$ cat config.mk
export PLATFORM = asap7
export DESIGN_NAME = inst_fetch
export DESIGN_NICKNAME = d
export VERILOG_FILES = /design/src/rtl/cpu_defs.sv /design/src/rtl/fetch_buf.sv /design/src/rtl/inst_fetch.sv
export SDC_FILE = /design/constraint.sdc
export NUM_CORES = 1
export LEC_CHECK = 0
export ABC_CLOCK_PERIOD_IN_PS = 420
export BUFFER_PORTS_ARGS = -buffer_cell BUFx2_ASAP7_75t_R
export CORE_MARGIN = 1
export CORE_UTILIZATION = 54
export CORNER = TC
export CTS_BUF_LIST = BUFx4_ASAP7_75t_R BUFx8_ASAP7_75t_R
export CTS_CLUSTER_SIZE = 30
export DETAILED_ROUTE_END_ITERATION = 10
export PLACE_DENSITY_LB_ADDON = 0.3
export SLEW_MARGIN = 20
export SYNTH_ARGS = -nofsm -noshare
export SYNTH_HDL_FRONTEND = slang
export SYNTH_HIERARCHICAL = 1
export SYNTH_MINIMUM_KEEP_SIZE = 0
export SYNTH_SLANG_ARGS = --single-unit
$ cat constraint.sdc
# times in ps, capacitances in fF
create_clock -name clk -period 420 [get_ports clk]
set_input_delay 84 -clock clk [delete_from_list [all_inputs] [get_ports clk]]
set_output_delay 84 -clock clk [all_outputs]
set_load 1 [all_outputs]
$ cat src/rtl/cpu_defs.sv
// Shared CPU constants and types: boot vector, exception codes, fetch entry layout.
package cpu_defs;

  localparam logic [31:0] RESET_PC_DEFAULT = 32'hbfc00000;
  localparam logic [31:0] PC_STEP          = 32'd4;
  localparam logic [4:0]  EXC_ADEL         = 5'h04;

  typedef struct packed {
    logic [31:0] pc;
    logic [31:0] inst;
    logic        adel;
  } fetch_entry_t;

  function automatic logic is_aligned(input logic [31:0] addr);
    return addr[1:0] == 2'b00;
  endfunction

endpackage

$ cat src/rtl/fetch_buf.sv
// One-entry output buffer between instruction fetch and the IF/ID register.
module fetch_buf
  import cpu_defs::*;
(
  input  logic        clk,
  input  logic        reset,
  input  logic        load,
  input  logic        drain,
  input  logic        clear,
  input  logic [31:0] load_pc,
  input  logic [31:0] load_inst,
  input  logic        load_adel,
  output logic        valid,
  output logic [31:0] pc,
  output logic [31:0] inst,
  output logic        adel
);

  fetch_entry_t entry;

  // Clear beats load, and load beats drain, so a drained slot can refill in the same cycle.
  // NOTE: sequential state uses non-blocking assignments so all registers see pre-edge values.
  always_ff @(posedge clk) begin
    if (reset)      valid <= 1'b0;
    else if (clear) valid <= 1'b0;
    else if (load)  valid <= 1'b1;
    else if (drain) valid <= 1'b0;
  end

  // NOTE: the payload has no reset; it is only observed while valid=1.
  always_ff @(posedge clk) begin
    if (load && !clear) entry <= '{pc: load_pc, inst: load_inst, adel: load_adel};
  end

  assign pc   = entry.pc;
  assign inst = entry.inst;
  assign adel = entry.adel;

endmodule

$ cat src/rtl/inst_fetch.sv
// Instruction fetch: single-outstanding SRAM request control, redirect/cancel handling,
// and misaligned-PC (ADEL) detection feeding a one-entry output buffer.
module inst_fetch
  import cpu_defs::*;
#(
  parameter logic [31:0] RESET_PC = RESET_PC_DEFAULT
) (
  input  logic        clk,
  input  logic        reset,
  input  logic        redirect,
  input  logic [31:0] redirect_pc,
  input  logic        allow_out,
  output logic        valid_out,
  output logic [31:0] out_pc,
  output logic [31:0] out_inst,
  output logic        out_adel,
  output logic        inst_sram_req,
  output logic [31:0] inst_sram_addr,
  input  logic        inst_sram_addr_ok,
  input  logic        inst_sram_data_ok,
  input  logic [31:0] inst_sram_rdata
);

  logic [31:0] fetch_pc;
  logic [31:0] req_pc;
  logic        outstanding;
  logic        cancel;
  logic        buf_valid;

  logic        drain;
  logic        buf_free;
  logic        misaligned;
  logic        accept;
  logic        take_data;
  logic        take_adel;
  logic        buf_load;
  logic [31:0] load_pc;
  logic [31:0] load_inst;
  logic        load_adel;

  // NOTE: every always_comb output gets a default first so no latch can be inferred.
  always_comb begin
    drain         = buf_valid && allow_out;
    buf_free      = !buf_valid || drain;
    misaligned    = !is_aligned(fetch_pc);
    inst_sram_req = !reset && !redirect && !outstanding && !cancel && buf_free && !misaligned;
    accept        = inst_sram_req && inst_sram_addr_ok;
    // Redirect discards both the returning word and a pending ADEL entry.
    take_data     = inst_sram_data_ok && outstanding && !cancel && !redirect;
    take_adel     = misaligned && !outstanding && buf_free && !redirect;
    buf_load      = take_data || take_adel;
    load_pc       = fetch_pc;
    load_inst     = '0;
    load_adel     = 1'b1;
    if (take_data) begin
      load_pc   = req_pc;
      load_inst = inst_sram_rdata;
      load_adel = 1'b0;
    end
  end

  always_ff @(posedge clk) begin
    if (reset) begin
      fetch_pc    <= RESET_PC;
      outstanding <= 1'b0;
      cancel      <= 1'b0;
    end else begin
      if (redirect)    fetch_pc <= redirect_pc;
      else if (accept) fetch_pc <= fetch_pc + PC_STEP;

      if (accept)                 outstanding <= 1'b1;
      else if (inst_sram_data_ok) outstanding <= 1'b0;

      // A response always retires the cancel; a coincident redirect leaves nothing to cancel.
      if (inst_sram_data_ok)                    cancel <= 1'b0;
      else if (redirect && (outstanding || accept)) cancel <= 1'b1;
    end
  end

  always_ff @(posedge clk) begin
    if (accept) req_pc <= fetch_pc;
  end

  fetch_buf u_fetch_buf (
    .clk       (clk),
    .reset     (reset),
    .load      (buf_load),
    .drain     (drain),
    .clear     (redirect),
    .load_pc   (load_pc),
    .load_inst (load_inst),
    .load_adel (load_adel),
    .valid     (buf_valid),
    .pc        (out_pc),
    .inst      (out_inst),
    .adel      (out_adel)
  );

  assign valid_out      = buf_valid && !reset;
  assign inst_sram_addr = fetch_pc;

endmodule
==> results.yml, run 1 <==
run_status:
  status: "complete, no violations"
layout:
  multi_input_area_um2: 46.96
  regArea_um2: 38.49
  layout-drive-gt1-share_pct: 44.38
  nets: 983
  post-route-util_pct: 63.27
  syn2layout_area_growth_pct: 15.72
  diodes: 0
  n_fill_cell: 999
critical_path:
  reg2reg_depth: 7
  path_max_fanout: 12
  cp.arrival_ps: 288
  r2r_slack_ps: 62
  cpMostUsedCell: "INVx1"
  cp-endpoint: "inst_sram_req"
  critPathKind: "register to output port"
  cpMaxStageDelayCell: "DFFHQNx1"
  rr_startpoint: "u_fetch_buf/valid"
  r2r_end: "u_fetch_buf/pc[16]"
  critPathRequiredTime_ps: 336
  cp_cell_sequence: "INVx1 -> INVx1 -> OA211x2 -> AND5x1 -> BUFx2"
  startpoint: "u_fetch_buf/valid"
  critical-path-max-stage-delay_ps: 58
  cp-end-kind: "output port"
  start_kind: "register"
detailed_routing:
  drc: 0
  vias: 7194
  wl_m4_um: 269
  m3_length_um: 894
  wire_per_inst_um: 1.967
  vias_per_cell: 7.025
  ant_nets: 0
  first_iter_violations: 187
  dr.pass1.iters: 4
  m2Wirelength_um: 771
  wl_um: 2014
global_route:
  first_global_vias: 6696
  grt.total_usage_pct: 10.42
  grt_max_degree: 98
  overflow: 0
  grt_pass1_wl_um: 3146
place:
  io_buffers: 168
  dp_hpwl_um: 1343
  routabilityCongestion: 0.5404
floorplan:
  die_area_um2: 236.1
  core_um2: 176.5
  core.rowCount: 49
  start_util_pct: 54.67
  die_h_um: 15.37
  io_pins: 169
  die_width_um: 15.37
clocking:
  cts_hold_buffers: 0
  cts.sinks: 132
  postCtsSetupBuffers: 0
  numCtsBuffers: 17
  cts_root_buffer: "BUFx4"
  clockBufferDepth: 2
  cts_max_level: 4
  path_clk_slew_ps: 15
  cts_tree: "done"
  clk_latency_ps: 79
  cts_resized: 0
power_and_ir_drop:
  p_per_area_nw_per_um2: 9315
  leakage_nw: 106.0
  ir_drop_v: 0.002961
sta:
  tns_ps: 0
  period_share_pct: 88.67
  hold_viol: 0
  rsz0062_at_grt: "no"
  max_freq_ghz: 2.685
  max-slew-margin-rel_pct: 37.92
  fin_hold_ws_ps: 30.18
  setup_viol: 0
  finalCriticalPeriod_ps: 372.4
  tightest_slew_ps: 198.6
  finClkSkew_ps: 6.588
  slew_viol_final: 0
logic_synthesis:
  syn-num-nets: 840
  ys_warn_count: 33
  syn_avg_cell_area_um2: 0.1253
  syn_area_um2: 96.48
  ys_types: 37
  seq_area_frac_synth_pct: 39.90
  postSynthCellCount: 770
  ys_ff_latch: 132
hold_path:
  hold_start: "redirect_pc[4]"
  hp-class: "input pin to register"
run:
  maxCapViolations: 0
[logic make-up after synthesis]
| logic type | synth area share (%) |
|---|---|
| simple gates | 24.33 |
| compound gates | 23.14 |
| buf+inv | 11.44 |
| flops | 39.90 |
| xor+xnor | 1.194 |
[cells in the mapped netlist]
cell	number	area, um2
BUFx6f	11	1.604
NOR3x1	4	0.6415
AND2x2	42	3.674
AO211x2	3	0.6998
DFFHQNx1	132	38.49
INVx3	1	0.07290
OR4x1	8	0.8165
AO221x1	8	1.166
AO33x2	2	0.2916
XNOR2x1	2	0.3499
AO21x2	50	5.103
AND5x1	3	0.3499
AO21x1	36	3.149
AOI211x1	1	0.1750
AO22x1	1	0.1312
BUFx2	33	2.406
XNOR2x2	5	0.8019
BUFx12f	6	1.575
OR5x1	3	0.3499
NAND2x1	72	6.299
AND5x2	1	0.2916
OR3x1	24	2.100
OR2x2	7	0.6124
INVx4	1	0.08748
AO32x1	13	1.516
INVx1	109	4.768
BUFx3	6	0.5249
AOI21x1	3	0.3499
NAND2x2	1	0.1458
NOR2x1	12	1.050
AND3x1	77	6.736
OA21x2	67	6.838
AO31x2	2	0.4666
OA31x2	1	0.2187
OA211x2	15	1.750
AND4x1	4	0.4082
OAI21x1	4	0.4666
[layout by cell type, fill, tap and decap left out, types with 3 or more instances in the layout]
cell type  count
AO21x2        51
OR5x1          3
AND4x1         4
AO32x1        13
BUFx8         22
INVx4          5
NAND2x1       72
OAI21x1        4
OA211x2       15
OR4x1          8
AO211x2        3
AND5x1         3
BUFx2        168
AO21x1        35
AND2x2        42
BUFx6f         7
OR2x2          7
OA21x2        67
AND3x1        77
BUFx3          5
INVx1        109
OR3x1         24
XNOR2x2        5
AO221x1        8
NOR3x1         4
AOI21x1        3
NOR2x1        12
DFFHQNx1     132
BUFx4          3
[report_power, final]
group          switching [mW]  internal [mW]
logic                  0.0930          0.115
registers              0.0334          0.462
clock network           0.142          0.194
total                   0.269          0.771
[worst min-delay path by stage]
stage | endpoint | slack, ps | depth (start not counted)
2_1_floorplan | req_pc[2] | 54 | 1
3_3_place_gp | req_pc[2] | 55 | 1
3_5_place_dp | req_pc[2] | 56 | 1
4_1_cts | inst_sram_addr[4] | 29 | 3
5_1_grt | inst_sram_addr[4] | 26 | 3
6_report | inst_sram_addr[4] | 30 | 3
[metrics by stage]
stage / total power [mW] / area, um2 / setup WS, ps / std cells
after floorplan: 0.6669 / 96.48 / 92.26 / 770
after global placement: 0.7149 / 106.9 / 50.20 / 992
after detailed placement: 0.7158 / 106.9 / 47.39 / 992
after CTS: 1.045 / 111.6 / 45.86 / 1024
after global routing: 1.069 / 111.6 / 33.60 / 1024
final: 1.040 / 111.6 / 47.57 / 1024
[sequential cells by signal (all words and copies together), names as in the netlist]
signal             flops
u_fetch_buf/adel       1
u_fetch_buf/inst      32
u_fetch_buf/valid      1
inst_sram_addr        32
outstanding            1
u_fetch_buf/pc        32
cancel                 1
req_pc                32
[worst max-delay path: cells and delay by family, from the launching register on]
kind | cells | cell delay, ps
AOI/OAI and AO/OA | 1 | 46
DFF | 1 | 58
and+or+nand+nor | 1 | 48
buffers and inverters | 3 | 58
[layer usage]
layer / track usage, % / vias to the layer above / share of wire (%)
M5: 3.047 / 0 / 3.9
M2: 23.69 / 3762 / 38
M3: 19.45 / 485 / 44
M6: 0 / 0 / 0
M4: 5.043 / 83 / 13
M7: 0 / - / 0
M1: - / 2864 / -
[final cells by class]
type                    instances  share of cell area [%]
well taps                      98                   2.560
inverters                     111                   4.414
multi-input cells             471                   42.07
clock inverters                 7                  0.4832
repair buffers                180                   12.28
clock buffers                  25                   3.722
flip-flops and latches        132                   34.48
No activity file was read; power rests on OpenSTA's default activity.
==> inputs of run 2 (changes only) <==
--- a/config.mk
+++ b/config.mk
@@ -10,11 +10,11 @@
 export CORE_MARGIN = 1
 export CORE_UTILIZATION = 54
 export CORNER = TC
-export CTS_BUF_LIST = BUFx4_ASAP7_75t_R BUFx8_ASAP7_75t_R
+export CTS_BUF_LIST = BUFx16f_ASAP7_75t_R
 export CTS_CLUSTER_SIZE = 30
 export DETAILED_ROUTE_END_ITERATION = 10
 export PLACE_DENSITY_LB_ADDON = 0.3
-export SLEW_MARGIN = 20
+export SLEW_MARGIN = 30
 export SYNTH_ARGS = -nofsm -noshare
 export SYNTH_HDL_FRONTEND = slang
 export SYNTH_HIERARCHICAL = 1
==> run 2 against run 1 <==
  * Clock power increased by 54%
  * Sequential cell count unchanged
  * First-iteration DRC count grew 20%
  * Worst hold slack better by 21 ps
  * Clock skew decreased by 0.70 ps
  * Non-clock buffer count is the same
  * Via count decreased by 0.64%
  * Critical path depth did not move
  * Die area stayed put
  * Fmax up 6.5%
  * Setup slack improved by 23 ps
==> results.yml, run 2 (synthesis results as in run 1) <==
floorplan:
  die_area_um2: 236.1
  io_pins: 169
  core_um2: 176.5
  start_util_pct: 54.67
  core.rowCount: 49
  die_width_um: 15.37
  die_h_um: 15.37
sta:
  tns_ps: 0
  max-slew-margin-rel_pct: 40.56
  max_freq_ghz: 2.860
  slew_viol_final: 0
  finClkSkew_ps: 5.889
  rsz0062_at_grt: "no"
  finalCriticalPeriod_ps: 349.6
  hold_viol: 0
  period_share_pct: 83.24
  tightest_slew_ps: 190.2
  setup_viol: 0
detailed_routing:
  vias: 7148
  ant_nets: 0
  wl_um: 2030
  m3_length_um: 896
  wl_m4_um: 269
  vias_per_cell: 6.980
  dr.pass1.iters: 4
  m2Wirelength_um: 778
  wire_per_inst_um: 1.982
  first_iter_violations: 225
  drc: 0
clocking:
  cts_root_buffer: "BUFx16f"
  cts_hold_buffers: 0
  path_clk_slew_ps: 11
  postCtsSetupBuffers: 0
  cts_tree: "done"
  clockBufferDepth: 2
  clk_latency_ps: 59
  cts_resized: 0
  cts_max_level: 4
  cts.sinks: 132
  numCtsBuffers: 17
global_route:
  grt_pass1_wl_um: 3157
  use_m3_pct: 19.44
  overflow: 0
  m4_usage_pct: 4.243
  grt.total_usage_pct: 10.45
  grt_max_degree: 98
  first_global_vias: 6698
  grt-busiest-layer: "M2"
  use_m2_pct: 24.09
layout:
  layout_commonest_cell: "BUFx2"
  syn2layout_area_growth_pct: 18.48
  layout_common_cells: "BUFx2 (168), DFFHQNx1 (132), INVx1 (111), AND3x1 (77), NAND2x1 (72)"
  nets: 983
  diodes: 0
  layout-drive-gt1-share_pct: 44.17
run_status:
  status: "complete, no violations"
place:
  routabilityCongestion: 0.5404
  dp_hpwl_um: 1343
  io_buffers: 168
critical_path:
  r2r_slack_ps: 72
  start_kind: "register"
  critPathKind: "register to output port"
  cp.arrival_ps: 266
  path_max_fanout: 12
  cp-end-kind: "output port"
  critPathRequiredTime_ps: 336
run:
  maxCapViolations: 0
power_and_ir_drop:
  ir_drop_v: 0.004224
  leakage_nw: 111.1
  total_power_mw: 1.226
  p_per_area_nw_per_um2: 10730
hold_path:
  hp-class: "input pin to register"
run 2: metal layers:
metal,part of all wire [%],vias up
M3,44,482
M1,-,2864
M7,0,-
M5,4.2,0
M2,38,3713
M6,0,0
M4,13,89
run 2: final cells by class:
class                   count  area [um2]
repair buffers            180       13.71
clock inverters            11      0.6269
inverters                 111       4.928
fillers                   990       62.15
clock buffers              21       6.736
multi-input cells         471       46.96
flip-flops and latches    132       38.49
well taps                  98       2.858
run 2: worst paths after layout:
path,from,endpoint,cells after the start
max,u_fetch_buf/valid,inst_sram_req,5
min,redirect_pc[4],inst_sram_addr[4],3
max reg2reg,u_fetch_buf/valid,u_fetch_buf/inst[4],7
min reg2reg,req_pc[2],req_pc[2],1
run 2: power breakdown:
part	internal [mW]	switching, mW
clock	0.346	0.173
combinational	0.115	0.0932
sequential	0.465	0.0335
total	0.926	0.300
run 2: stage by stage:
| stage | cells | hold slack, ps | setup WS, ps | cell area, um2 | utilization, % |
|---|---|---|---|---|---|
| floorplan | 770 | 53.78 | 92.26 | 96.48 | - |
| global route | 1024 | 50.60 | 57.45 | 114.3 | 64.78 |
| finish | 1024 | 51.54 | 70.39 | 114.3 | 64.78 |
| global placement | 992 | 55.42 | 50.20 | 106.9 | 60.60 |
| detailed placement | 992 | 55.78 | 47.39 | 106.9 | 60.60 |
| CTS | 1024 | 50.56 | 66.77 | 114.3 | 64.78 |
run 2: worst max-delay path: stages, from the launching register on:
cell,delay (ps)
DFFHQNx1,56
INVx1,24
INVx1,13
OA211x2,46
AND5x1,48
BUFx2,22
==> inputs of run 3 (changes only) <==
--- a/config.mk
+++ b/config.mk
@@ -5,7 +5,8 @@
 export SDC_FILE = /design/constraint.sdc
 export NUM_CORES = 1
 export LEC_CHECK = 0
-export ABC_CLOCK_PERIOD_IN_PS = 420
+export ABC_AREA = 1
+export ABC_CLOCK_PERIOD_IN_PS = 340
 export BUFFER_PORTS_ARGS = -buffer_cell BUFx2_ASAP7_75t_R
 export CORE_MARGIN = 1
 export CORE_UTILIZATION = 54
==> constraint.sdc (replaced) <==
# times in ps, capacitances in fF
create_clock -name clk -period 340 [get_ports clk]
set_input_delay 68 -clock clk [delete_from_list [all_inputs] [get_ports clk]]
set_output_delay 68 -clock clk [all_outputs]
set_load 1 [all_outputs]
==> run 3 against run 2 <==
  * Wire length up 10%
  * Synthesized cell count grew 19%
  * Count of clock-buffer cells in the layout fell by 2
  * Combinational power is 64% higher
  * Worst hold slack worse by 20 ps
  * Critical path depth grew 5
  * Sequential share of layout area down 6.9 points
  * Register-to-register slack got worse by 34 ps
  * Cell count is 17% higher
  * Area after synthesis grew 30%
  * Largest cell class unchanged
  * Highest routed layer unchanged
==> results.yml, run 3 <==
global_route:
  grt_max_degree: 53
  grt.total_usage_pct: 9.369
  grt_pass1_wl_um: 3629
  first_global_vias: 7512
  overflow: 0
sta:
  rsz0062_at_grt: "no"
  max_freq_ghz: 3.315
  tns_ps: 0
  finalCriticalPeriod_ps: 301.7
  max-slew-margin-rel_pct: 52.19
  tightest_slew_ps: 153.0
  finClkSkew_ps: 10.21
  hold_viol: 0
  slew_viol_final: 0
  period_share_pct: 88.74
  setup_viol: 0
detailed_routing:
  first_iter_violations: 121
  ant_nets: 0
  vias: 7757
  dr.pass1.iters: 3
  wire_per_inst_um: 1.862
  drc: 0
  vias_per_cell: 6.453
  wl_um: 2238
clocking:
  path_clk_slew_ps: 12
  cts_resized: 0
  clockBufferDepth: 2
  clk_latency_ps: 63
  cts_max_level: 4
  numCtsBuffers: 17
  cts.sinks: 132
  postCtsSetupBuffers: 0
  cts_root_buffer: "BUFx16f"
  cts_tree: "done"
  cts_hold_buffers: 0
logic_synthesis:
  postSynthCellCount: 915
  async_flop_share_pct: 0
  ys_types: 30
  synth_area_leaders: "DFFHQNx1 (31%), NAND3x2 (12%), OAI21x1 (9.7%)"
  syn_avg_cell_area_um2: 0.1372
  syn-num-nets: 985
  synth.largest_area_cell: "DFFHQNx1"
  ys_ff_latch: 132
  synth_most_common_cell: "DFFHQNx1"
  synthTopCellsByCount: "DFFHQNx1 (132), INVx1 (116), NOR2x1 (111)"
  syn_area_um2: 125.5
  synth_flop_cell: "DFFHQNx1"
  yosysTopAreaCellShare_pct: 30.66
  ys_warn_count: 33
  seq_area_frac_synth_pct: 30.66
place:
  dp_hpwl_um: 1753
  routabilityCongestion: 0.5419
  io_buffers: 168
critical_path:
  cp-end-kind: "register"
  start_kind: "register"
  cp.arrival_ps: 340
  critPathKind: "register to register"
  critPathRequiredTime_ps: 378
  path_max_fanout: 23
run_status:
  status: "complete, no violations"
layout:
  syn2layout_area_growth_pct: 14.46
  nets: 1147
  layout-drive-gt1-share_pct: 38.90
  post-route-util_pct: 62.63
  diodes: 0
  layout_commonest_cell: "BUFx2"
  layout_common_cells: "BUFx2 (167), DFFHQNx1 (132), INVx1 (118), NOR2x1 (111), OAI21x1 (104)"
hold_path:
  hp-class: "input pin to register"
power_and_ir_drop:
  total_power_mw: 1.577
  p_per_area_nw_per_um2: 10980
  ir_drop_v: 0.005885
  leakage_nw: 126.7
floorplan:
  core_um2: 229.4
  start_util_pct: 54.72
  die_h_um: 17.25
  core.rowCount: 56
  die_area_um2: 297.4
  io_pins: 169
  die_width_um: 17.25
run:
  maxCapViolations: 0
run 3: per-stage QoR:
step	cell area (um2)	setup WS, ps	hold slack [ps]	instances
detailed placement	136.6	30.06	55.41	1170
global placement	136.6	32.54	55.16	1170
finish	143.7	38.30	31.35	1202
CTS	143.7	45.29	28.44	1202
floorplan	125.5	1.133	53.84	915
global route	143.7	26.87	31.02	1202
run 3: worst paths after layout:
path	startpoint	end	slack, ps	cells after the start
setup / recovery	u_fetch_buf/valid	inst_sram_addr[14]	38	10
hold reg to reg	req_pc[31]	req_pc[31]	55	1
setup reg to reg	u_fetch_buf/valid	inst_sram_addr[14]	38	10
hold / removal	inst_sram_addr_ok	outstanding	31	2
run 3: cell type report:
type | count | area (um2)
clock inverters | 13 | 0.9623
clock buffers | 19 | 6.094
fillers | 1220 | 85.75
repair buffers | 203 | 16.39
flip-flops and latches | 132 | 38.49
multi-input cells | 602 | 73.02
well taps | 112 | 3.266
inverters | 121 | 5.468
run 3: cells by family (layout without fill, tap and decap cells):
group           after synthesis  count (layout)  share of synthesized area, %
buf+inv                     181             356                         11.17
simple gates                364             364                         37.79
flops                       132             132                         30.66
xor+xnor                      8               8                         1.022
compound gates              230             230                         19.35
run 3: worst max-delay path, stage by stage, from the launching register on:
cell	delay, ps
DFFHQNx1	56
INVx1	18
NAND2x1	19
NAND2x1	18
NOR2x2	17
NAND2x2	18
INVx4	35
BUFx6f	37
NAND2x1	12
AO21x1	28
OAI21x1	9
run 3: power by group:
group | switching, mW | total (mW) | leakage, nW | internal [mW]
logic | 0.193 | 0.342 | 86.3 | 0.148
registers | 0.0434 | 0.615 | 29.6 | 0.572
clock network | 0.226 | 0.620 | 10.7 | 0.395
total | 0.462 | 1.58 | 127 | 1.11
run 3: per-layer routing:
metal	vias to the layer above	part of all wire (%)	wire length [um]	global-route usage, %
M4	112	6.1	136	2.784
M1	3176	-	-	-
M6	0	0	0	0
M3	309	47	1053	17.49
M2	4160	42	944	22.48
M5	0	4.6	103	3.220
M7	-	0	0	0
